## config.mk

```make
export PLATFORM = asap7
export DESIGN_NAME = prog_counter
export DESIGN_NICKNAME = d
export VERILOG_FILES = /design/src/rtl/prog_counter.sv
export SDC_FILE = /design/constraint.sdc
export NUM_CORES = 1
export LEC_CHECK = 0
export ABC_AREA = 1
export BUFFER_PORTS_ARGS = -buffer_cell BUFx2_ASAP7_75t_R
export CAP_MARGIN = 20
export CORE_MARGIN = 1
export CORE_UTILIZATION = 50
export CORNER = WC
export CTS_CLUSTER_DIAMETER = 20
export DETAILED_ROUTE_END_ITERATION = 10
export PLACE_DENSITY = 0.77
export SLEW_MARGIN = 30
export SYNTH_ARGS = -nofsm -noshare
export SYNTH_HDL_FRONTEND = slang
export SYNTH_SLANG_ARGS = --single-unit
```

## constraint.sdc

```tcl
# times in ps, capacitances in fF
create_clock -name clk -period 1070 [get_ports clk]
set_clock_uncertainty 10 [all_clocks]
set_input_delay 160.5 -clock clk [delete_from_list [all_inputs] [get_ports clk]]
set_output_delay 160.5 -clock clk [all_outputs]
set_load 0.5 [all_outputs]
```

## src/rtl/prog_counter.sv

```systemverilog
`default_nettype none
// ============================================================================
// prog_counter : up/down counter with modulo, prescaler, load, one-shot mode
// Revision     : 1.0
// ============================================================================
module prog_counter #(
  parameter int WIDTH      = 8,
  parameter int PRESCALE_W = 4
) (
  input  logic                  clk,
  input  logic                  rst,
  input  logic                  en,
  input  logic                  up,
  input  logic                  load,
  input  logic [WIDTH-1:0]      load_val,
  input  logic [WIDTH-1:0]      modulo,
  input  logic [PRESCALE_W-1:0] prescale,
  input  logic                  oneshot,
  output logic [WIDTH-1:0]      count,
  output logic                  tc,
  output logic                  done
);

  typedef enum logic [0:0] {
    ST_RUN  = 1'b0,
    ST_HALT = 1'b1
  } state_t;

  state_t                state_q, state_d;
  logic [WIDTH-1:0]      count_q, count_d;
  logic [PRESCALE_W-1:0] pre_cnt_q, pre_cnt_d;
  logic                  tc_q, tc_d;
  logic                  done_q, done_d;
  logic                  step;
  logic                  wrap;

  always_comb begin
    state_d   = state_q;
    count_d   = count_q;
    pre_cnt_d = pre_cnt_q;
    tc_d      = 1'b0;
    done_d    = done_q;
    step      = 1'b0;
    wrap      = 1'b0;

    if (load) begin
      count_d   = load_val;
      pre_cnt_d = '0;
      done_d    = 1'b0;
      state_d   = ST_RUN;
    end else if (en && (state_q == ST_RUN)) begin
      step = (pre_cnt_q == prescale);
      if (step) begin
        pre_cnt_d = '0;
        // Up uses >= so an out-of-range loaded value wraps on the next step
        if (up) begin
          if (count_q >= modulo) begin
            count_d = '0;
            wrap    = 1'b1;
          end else begin
            count_d = count_q + WIDTH'(1);
          end
        end else begin
          if (count_q == '0) begin
            count_d = modulo;
            wrap    = 1'b1;
          end else begin
            count_d = count_q - WIDTH'(1);
          end
        end
        if (wrap) begin
          tc_d = 1'b1;
          if (oneshot) begin
            state_d = ST_HALT;
            done_d  = 1'b1;
          end
        end
      end else begin
        pre_cnt_d = pre_cnt_q + PRESCALE_W'(1);
      end
    end
  end

  always_ff @(posedge clk) begin
    if (rst) begin
      state_q   <= ST_RUN;
      count_q   <= '0;
      pre_cnt_q <= '0;
      tc_q      <= 1'b0;
      done_q    <= 1'b0;
    end else begin
      state_q   <= state_d;
      count_q   <= count_d;
      pre_cnt_q <= pre_cnt_d;
      tc_q      <= tc_d;
      done_q    <= done_d;
    end
  end

  assign count = count_q;
  assign tc    = tc_q;
  assign done  = done_q;

endmodule
`default_nettype wire

```

# After elaboration in Yosys (flattened, before gate mapping)
# Index checks and enable logic that the tools add are counted.
# W data, S select, Z words.
# totals
regBits,14
output_inout_bits,10
elab_cells,34
# classes
add_sub_neg,3
n_lt_le_gt_ge,1
n_eq_ne,1
n_mux,14
bitwise_logic,3
reduce_logical,8
# ops
operator,count
$mux W8,6
$add A8 B1 Y8 const B,1
$ge A8 B8 Y1,1
$logic_not A8 Y1,1
$sub A8 B1 Y8 const B,1
$mux W1,7
$add A4 B1 Y4 const B,1
$eq A4 B4 Y1,1
$mux W4,1
$reduce_and A4 Y1,1
$reduce_bool A2 Y1,2
$reduce_or A4 Y1,1
$not A1 Y1,3
$reduce_and A2 Y1,1
$reduce_or A2 Y1,1
$logic_and A1 B1 Y1,1

# Depth between registers and ports, before layout
# Gate-level depths: netlist of the first run.
# logic_depth
ltp_word,7
depth_mapped,9

# Worst setup path after synthesis of the first run
# OpenSTA, ideal clock, no wires.
# synth_path
path_kind,in2reg
start,input port modulo[7]
end,"register count_q[7], in the netlist count[7]"
setup_time_ps,29.7
arrival_ps,390.0
t_required_ps,1030.3
slack_ps,640.3
cell_stages,8
n_path_buf,0
path_cell_list,XOR2x1 -> NAND2x1 -> NOR2x1 -> NOR2x1 -> OAI21x1 -> AOI21x1 -> OAI21x1 -> NAND2x2
# synth_via
elab_chain_len,6
elab_cells_between_ends,7
# synth_rtl
element,line_no,source
start: declaration,16,"input logic [WIDTH-1:0] modulo,"
$ge A8 B8 Y1,57,if (count_q >= modulo) begin
$mux W8,57,
$mux W8 (*),56,if (up) begin
$mux W8 (*),53,if (step) begin
$mux W8 (*),51,end else if (en && (state_q == ST_RUN)) begin
$mux W8 (*),46,if (load) begin
end signal: assignment,93,count_q <= count_d;
end: declaration,30,"logic [WIDTH-1:0] count_q, count_d;"
# Every way passes the cells marked *; elsewhere a longest branch is shown, timed or not. The select of a mux whose other input is x is not followed.
# A chain may end at the register's enable or synchronous reset.

# Final worst setup path of the first run
# layout_path
start,"register count_q[5], in the netlist count[5]"
end,output port count[5]
# layout_rtl
element,line_no,source
end: declaration,19,"output logic [WIDTH-1:0] count,"
# No word-level cell between the ends.

==> metrics, run 1 <==
Place WS between 500 and 600 ps; fin util 0.601; Critical Path RT 900 ps; most frequent cells in the layout BUFx2, NOR2x1, OAI21x1; vias in the first global route around 1,600; Fin. Hold Viols 0; unrepaired setup endpoints after global routing no; layout overhead on the synthesized area 14.9%; Layout Nets 254; DRT iter0 DRCs 17; M3 Wirelength between 150 and 200 microns; DRC Markers 0; diode count 0; main flop type after synthesis DFFHQNx1; wl on M2 between 150 and 200 microns; Starting Density 0.523; vias per cell 5.69; Hold Path Class reg -> reg; Setup TNS 0 ps; Worst Path Arrival around 330 ps; largest net degree at the start of global routing 13; via count 1,564; layout cell share with drive strength beyond 1 0.300; Worst setup SP type register; CTS tree built; Core Box Area around 43 sq um; Leak 271 nW; largest cells by area after synthesis DFFHQNx1, OAI21x1, NOR2x1, NAND2x1, XOR2x2; root buf cell BUFx2; hold_buf cts 0; post-synthesis sequential area ratio 0.181; PD cells 1560 mW/mm^2; Die Y 8.71 microns; routed wire length on M4 25 microns; Cell variety after synth 30; fillcell total around 250; gpl congestion just under 0.5; post-layout minimum cycle time about 500 ps; Post-DP HPWL between 300 and 400 microns; FP Rows 24; Ports 36; IR drop worst, VDD between 0.0004 and 0.0005 V; status completed; GRT Overall Usage 0.0675; commonest non-fill, non-tap cell in the layout BUFx2; clk sinks 14; I/O Buffers 35; Worst-Skew Late Latency between 60 and 70 ps; area share of the largest cell type after synthesis 0.181; PostCTS Resize Cnt 0; Slew headroom 0.467; post-synth top area cell DFFHQNx1; total power between 40 and 50 uW; Avg Inst Size Synth ~0.12 sq um; post-synthesis instance total around 190; Routed Wire Length 378 microns; Max Clk Rate 2020 MHz; Setup WS post-layout roughly 570 ps; non-filler instance count after layout 275; first-pass GRT wire length 671 microns; Die Width slightly below 9 microns; crit path max fanout 9; Worst-path clk slew 45 ps; number of max-cap violations 0; CP Capture Type output port; number of synthesized register bits 14; Post-Syn Nets 220; H-tree depth 1; antenna viol nets, final 0; grt total ovfl 0; max-slew violation total from the final report 0; Avg WL per Cell 1.37 microns; # setup viols final 0; CTS Buf Count 3; Syn. warnings 1; placed cell count between 200 and 300; Mapped Area ~23 sq um; asr flop ratio synth 0; die area roughly 76 sq um; drt first pass iters 3; Crit Path Class reg -> out; Post-CTS Setup Bufs 0; Final period util 0.464; worst slew pin tran approximately 170 ps; CTS max path bufs 2
==> cell usage after synthesis, types with 2 or more instances <==
| library cell | instances |
|---|---|
| NAND2x1 | 25 |
| INVx2 | 2 |
| INVx1 | 24 |
| XNOR2x1 | 2 |
| NOR2x1 | 32 |
| NAND3x1 | 3 |
| DFFHQNx1 | 14 |
| OR3x1 | 6 |
| OAI21x1 | 28 |
| AO21x1 | 2 |
| XNOR2x2 | 4 |
| AND2x2 | 6 |
| BUFx6f | 4 |
| NAND2x2 | 3 |
| NOR3x1 | 2 |
| XOR2x1 | 2 |
| AND3x1 | 6 |
| AOI21x1 | 10 |
| XOR2x2 | 8 |
==> worst max-delay path, cell delays in order (launching register included) <==
cell,delay (ps)
DFFHQNx1,155
INVx1,60
BUFx2,45
==> metrics by stage <==
stage	hold WS [ps]	cell area, sq um
after floorplan	69.1	22.5
after global placement	72.7	25.5
after detailed placement	72.6	25.5
after CTS	73.0	25.9
after global routing	77.0	25.9
final	72.0	25.9
==> path summary, 6_finish.rpt <==
| path | start | slack (ps) | end | cells past startpoint |
|---|---|---|---|---|
| worst max-delay path | count[5] | 574 | count[5] | 2 |
| worst min register to register | done | 72 | done | 1 |
| worst max register to register | count[5] | 610 | count[7] | 8 |
| worst min-delay path | done | 72 | done | 1 |
==> flip-flops by register name, indices dropped and copies added, names as in the netlist <==
signal / flops
tc: 1
done: 1
count: 8
pre_cnt_q: 4
==> power by group <==
group / leakage, nW / switching [mW] / internal, mW
Sequential: 37.3 / 0.00176 / 0.0131
Combinational: 229 / 0.00984 / 0.00774
Clock: 4.71 / 0.00418 / 0.00357
Total: 271 / 0.0158 / 0.0244
==> cell type report <==
class | instances | area [sq um] | area share
Inverter | 27 | 1.24 | 0.0479
Sequential cell | 14 | 4.08 | 0.158
Timing Repair Buffer | 36 | 2.62 | 0.101
Tap cell | 48 | 1.40 | 0.0541
Clock buffer | 4 | 0.335 | 0.0130
Multi-Input combinational cell | 146 | 16.2 | 0.626
==> logic make-up (layout without fill, tap and decap cells) <==
kind of cell / after synthesis / after routing / share of synthesized area
AND/OR/NAND/NOR: 87 / 87 / 0.381
AO/OA/AOI/OAI: 43 / 43 / 0.222
buffers and inverters: 34 / 67 / 0.0997
XOR/XNOR: 16 / 16 / 0.117
flip-flops: 14 / 14 / 0.181
==> per-layer routing <==
metal | part of all wire | up-vias | GRT usage
M1 | - | 672 | -
M2 | 0.41 | 807 | 0.150
M3 | 0.46 | 59 | 0.129
M4 | 0.066 | 26 | 0.0252
M5 | 0.058 | 0 | 0.0241
M6 | 0 | 0 | 0
M7 | 0 | - | 0
Power figures use the tool's default switching activity.
==> inputs of run 2 (changes only) <==
--- a/config.mk
+++ b/config.mk
@@ -13,7 +13,7 @@
 export CORNER = WC
 export CTS_CLUSTER_DIAMETER = 20
 export DETAILED_ROUTE_END_ITERATION = 10
-export PLACE_DENSITY = 0.77
+export PLACE_DENSITY = 0.8
 export SLEW_MARGIN = 30
 export SYNTH_ARGS = -nofsm -noshare
 export SYNTH_HDL_FRONTEND = slang
==> constraint.sdc (replaced) <==
# times in ps, capacitances in fF
create_clock -name clk -period 429 [get_ports clk]
set_clock_uncertainty 10 [all_clocks]
set_input_delay 64.35 -clock clk [delete_from_list [all_inputs] [get_ports clk]]
set_output_delay 64.35 -clock clk [all_outputs]
set_load 0.5 [all_outputs]
==> run 2 against run 1 <==
Against the previous run:
- clock power up 99%
- final cell count up 4.0%
- routed wire length up 4.8%
- non-clock buffer count up 12
- register-to-register slack worse by 590 ps
- flip-flop and latch count unchanged
- design area up 3.3%
==> metrics, run 2 (synthesized netlist as in run 1, its figures left out) <==
first-pass GRT wire length ~690 microns; Worst Path Arrival about 440 ps; Post-CTS Setup Bufs 0; DRC Markers 0; Worst-Skew Late Latency between 60 and 70 ps; Setup TNS 0 ps; clk sinks 14; commonest non-fill, non-tap cell in the layout BUFx2; crit-path leading delay family simple AND/OR/NAND/NOR gates; Die Y roughly 8.7 microns; Largest register FFs 8; Die Width 8.71 microns; CP Capture Type register; hold_buf cts 0; status completed; largest net degree at the start of global routing 13; worst stage delay on the critical path between 100 and 150 ps; PD cells ~3700 mW/mm^2; Final period util 0.958; worst slew pin tran between 100 and 150 ps; CTS max path bufs 2; Ports 36; Post-DP HPWL 335 microns; antenna viol nets, final 0; root buf cell BUFx2; crit path max fanout 6; Slew headroom 0.543; Max Clk Rate ~2400 MHz; H-tree depth 1; Core Box Area between 40 and 50 sq um; layout cell share with drive strength beyond 1 0.332; WP buf/inv 0; slowest CP cell DFFHQNx1; Routed Wire Length between 300 and 400 microns; drt first pass iters 2; Starting Density 0.523; FP Rows 24; grt total ovfl 0; I/O Buffers 35; gpl congestion 0.495; vias per cell approximately 5.8; CTS tree built; Hold Path Class in -> reg; unrepaired setup endpoints after global routing no; max-slew violation total from the final report 0; # setup viols final 0; Crit Path Class reg -> reg; most frequent cells in the layout BUFx2, NOR2x1, OAI21x1; Avg WL per Cell between 1 and 1.5 microns; PostCTS Resize Cnt 0; IR drop worst, VDD about 0.0013 V; layout overhead on the synthesized area 18.6%; worst-path cell chain NAND2x2 > NOR3x2 > NAND3x2 > NOR2x1 > AOI21x1 > NOR2x1 > OAI21x1; die area between 70 and 80 sq um; vias in the first global route roughly 1,600; CTS Buf Count 3; diode count 0; post-layout minimum cycle time 411 ps; Critical Path RT approximately 460 ps; Fin. Hold Viols 0; Layout Nets 266; Worst-path clk slew 41 ps; via count approximately 1,600; GRT Overall Usage 0.0691; number of max-cap violations 0; fin util 0.621; Leak roughly 290 nW; DRT iter0 DRCs 17; Worst setup SP type register; Most common cell on crit path NOR2x1
## run 2: final timing paths
path / startpoint / endpoint / slack (ps) / depth (start not counted)
worst max-delay path: count[2] / count[5] / 18 / 7
worst min-delay path: oneshot / done / 16 / 3
worst max register to register: count[2] / count[5] / 18 / 7
worst min register to register: done / done / 75 / 1
## run 2: worst register-to-register path, stage by stage (launching register included)
cell,delay [ps]
DFFHQNx1,123
NAND2x2,50
NOR3x2,44
NAND3x2,37
NOR2x1,53
AOI21x1,32
NOR2x1,24
OAI21x1,19
## run 2: area by class of cell
cell class | count | area [sq um]
Clock buffer | 3 | 0.219
Multi-Input combinational cell | 146 | 16.2
Tap cell | 48 | 1.40
Timing Repair Buffer | 48 | 3.59
Fill cell | 285 | 16.3
Inverter | 27 | 1.24
Sequential cell | 14 | 4.08
## run 2: through the flow
step | power, mW | std cells | setup WS (ps) | hold slack [ps] | area [sq um]
4_1_cts | 0.0992 | 286 | 15.4 | 15.2 | 26.7
2_1_floorplan | 0.0758 | 194 | 29.9 | 61.0 | 22.5
6_report | 0.0987 | 286 | 18.1 | 15.6 | 26.7
3_5_place_dp | 0.0849 | 283 | 18.9 | 75.1 | 26.5
5_1_grt | 0.102 | 286 | 5.85 | 13.4 | 26.7
3_3_place_gp | 0.0847 | 283 | 20.4 | 72.2 | 26.5
## run 2: report_power, final
group	internal [mW]	switching, mW
registers	0.0326	0.00293
clock network	0.00564	0.00975
logic	0.0210	0.0265
total	0.0592	0.0392
## run 2: layer usage
layer | wire length [microns] | part of all wire | vias up | GRT usage
M3 | 188 | 0.47 | 60 | 0.137
M6 | 0 | 0 | 0 | 0
M7 | 0 | 0 | - | 0
M5 | 21 | 0.053 | 0 | 0.0236
M2 | 160 | 0.40 | 869 | 0.152
M1 | - | - | 696 | -
M4 | 27 | 0.068 | 21 | 0.0220
==> inputs of run 3 (changes only) <==
--- a/config.mk
+++ b/config.mk
@@ -6,14 +6,14 @@
 export NUM_CORES = 1
 export LEC_CHECK = 0
 export ABC_AREA = 1
-export BUFFER_PORTS_ARGS = -buffer_cell BUFx2_ASAP7_75t_R
 export CAP_MARGIN = 20
 export CORE_MARGIN = 1
 export CORE_UTILIZATION = 50
 export CORNER = WC
 export CTS_CLUSTER_DIAMETER = 20
 export DETAILED_ROUTE_END_ITERATION = 10
-export PLACE_DENSITY = 0.8
+export DONT_BUFFER_PORTS = 1
+export PLACE_DENSITY = 0.68
 export SLEW_MARGIN = 30
 export SYNTH_ARGS = -nofsm -noshare
 export SYNTH_HDL_FRONTEND = slang
==> run 3 against run 2 <==
Against the previous run:
- global-route usage rose by 0.26 points
- register-to-register slack improved by 5 ps
- critical path depth grew 2
- sequential power about the same
- largest power group unchanged
==> metrics, run 3 (synthesized netlist as in run 1, its figures left out) <==
Area after DPL between 20 and 25 sq um; post-layout minimum cycle time about 400 ps; commonest non-fill, non-tap cell in the layout NOR2x1; gpl congestion 0.505; unrepaired setup endpoints after global routing no; Post-DP HPWL 359 microns; largest net degree at the start of global routing 11; Critical Path RT around 460 ps; Die Y 8.71 microns; vias in the first global route about 1,600; Worst-path clk slew roughly 43 ps; clk sinks 14; CTS Buf Count 3; hold depth 3; GRT Overall Usage 0.0717; DRT iter0 DRCs 21; IR drop worst, VDD slightly below 0.0008 V; Leak 251 nW; Layout Nets between 200 and 250; FP Rows 24; Routed Wire Length roughly 420 microns; status completed; layout cell share with drive strength beyond 1 0.236; antenna viol nets, final 0; Setup TNS 0 ps; I/O Buffers 0; slowest CP cell DFFHQNx1; Hold Path Class in -> reg; Avg WL per Cell 1.63 microns; crit path max fanout 10; CTS max path bufs 2; Die Width a little under 9 microns; diode count 0; Max Clk Rate around 2500 MHz; Largest register FFs 8; max-slew violation total from the final report 0; Worst Path Arrival approximately 440 ps; root buf cell BUFx2; Crit Path Class reg -> reg; Worst-Skew Late Latency approximately 65 ps; Starting Density 0.523; Post-CTS Setup Bufs 0; Worst setup SP type register; die area between 70 and 80 sq um; worst-path cell chain NOR2x1 > NOR2x1 > NAND2x1 > AOI21x1 > OAI21x1 > BUFx3 > AOI21x1 > OAI21x1 > NAND2x2; most frequent cells in the layout NOR2x1, OAI21x1, NAND2x1; via count 1,550; Core Box Area around 43 sq um; Ports 36; Final period util 0.947; CTS tree built; worst slew pin tran 144 ps; vias per cell around 6; PD cells between 3000 and 4000 mW/mm^2; worst stage delay on the critical path around 120 ps; Fin. Hold Viols 0; Design Area, Final about 25 sq um; DRC Markers 0; Slew headroom 0.550; fillcell total 266; layout overhead on the synthesized area 8.87%; FF-to-FF path depth 9; # setup viols final 0; CP Capture Type register; H-tree depth 1; first-pass GRT wire length ~700 microns; drt first pass iters 3; grt total ovfl 0; number of max-cap violations 0
==> run 3: cell types whose count changed in the layout (fill, tap and decap cells not counted), sizes merged <==
cell / delta
BUF: -30
==> run 3: area by class of cell <==
| type | instances | area [sq um] | area share |
|---|---|---|---|
| well taps | 48 | 1.40 | 0.0571 |
| clock buffers | 4 | 0.335 | 0.0137 |
| multi-input cells | 146 | 16.2 | 0.661 |
| flip-flops and latches | 14 | 4.08 | 0.166 |
| repair buffers | 17 | 1.27 | 0.0517 |
| inverters | 27 | 1.24 | 0.0505 |
==> run 3: worst paths after layout <==
check | slack, ps | to | startpoint
worst max-delay path | 23 | count[7] | count[2]
worst min register to register | 76 | done | done
worst max register to register | 23 | count[7] | count[2]
worst min-delay path | 3 | count[6] | up
==> run 3: critical path: cells and delay by family, from the launching register on <==
kind,cells,cell delay [ps]
buffers and inverters,1,47
AO/OA/AOI/OAI,4,97
AND/OR/NAND/NOR,4,104
flip-flops,1,123
==> run 3: stage by stage <==
step,setup slack [ps],instances,util,total power [mW],hold WS [ps]
floorplan,29.9,194,-,0.0758,61.0
global placement,34.6,249,0.557,0.0784,61.8
detailed placement,28.0,249,0.557,0.0790,62.6
CTS,21.8,255,0.568,0.0979,0.932
global route,6.27,256,0.570,0.101,0.382
finish,22.8,256,0.570,0.0974,3.06
==> run 3: where the power goes <==
group | total [mW] | internal [mW] | switching, mW
clock network | 0.0194 | 0.00890 | 0.0105
registers | 0.0355 | 0.0326 | 0.00288
logic | 0.0426 | 0.0178 | 0.0245
==> run 3: per-layer routing <==
layer	GRT usage	up-vias	routed length [microns]
M1	-	634	-
M3	0.144	80	201
M4	0.0332	24	49
M5	0.0303	0	26
M6	0	0	0
M7	0	-	0
M2	0.141	812	141
==> run 3: timing repair <==
item                      4_1_cts  5_1_grt
resized for setup               0        0
hold endpoints to repair        5        1
hold buffers                    2        1
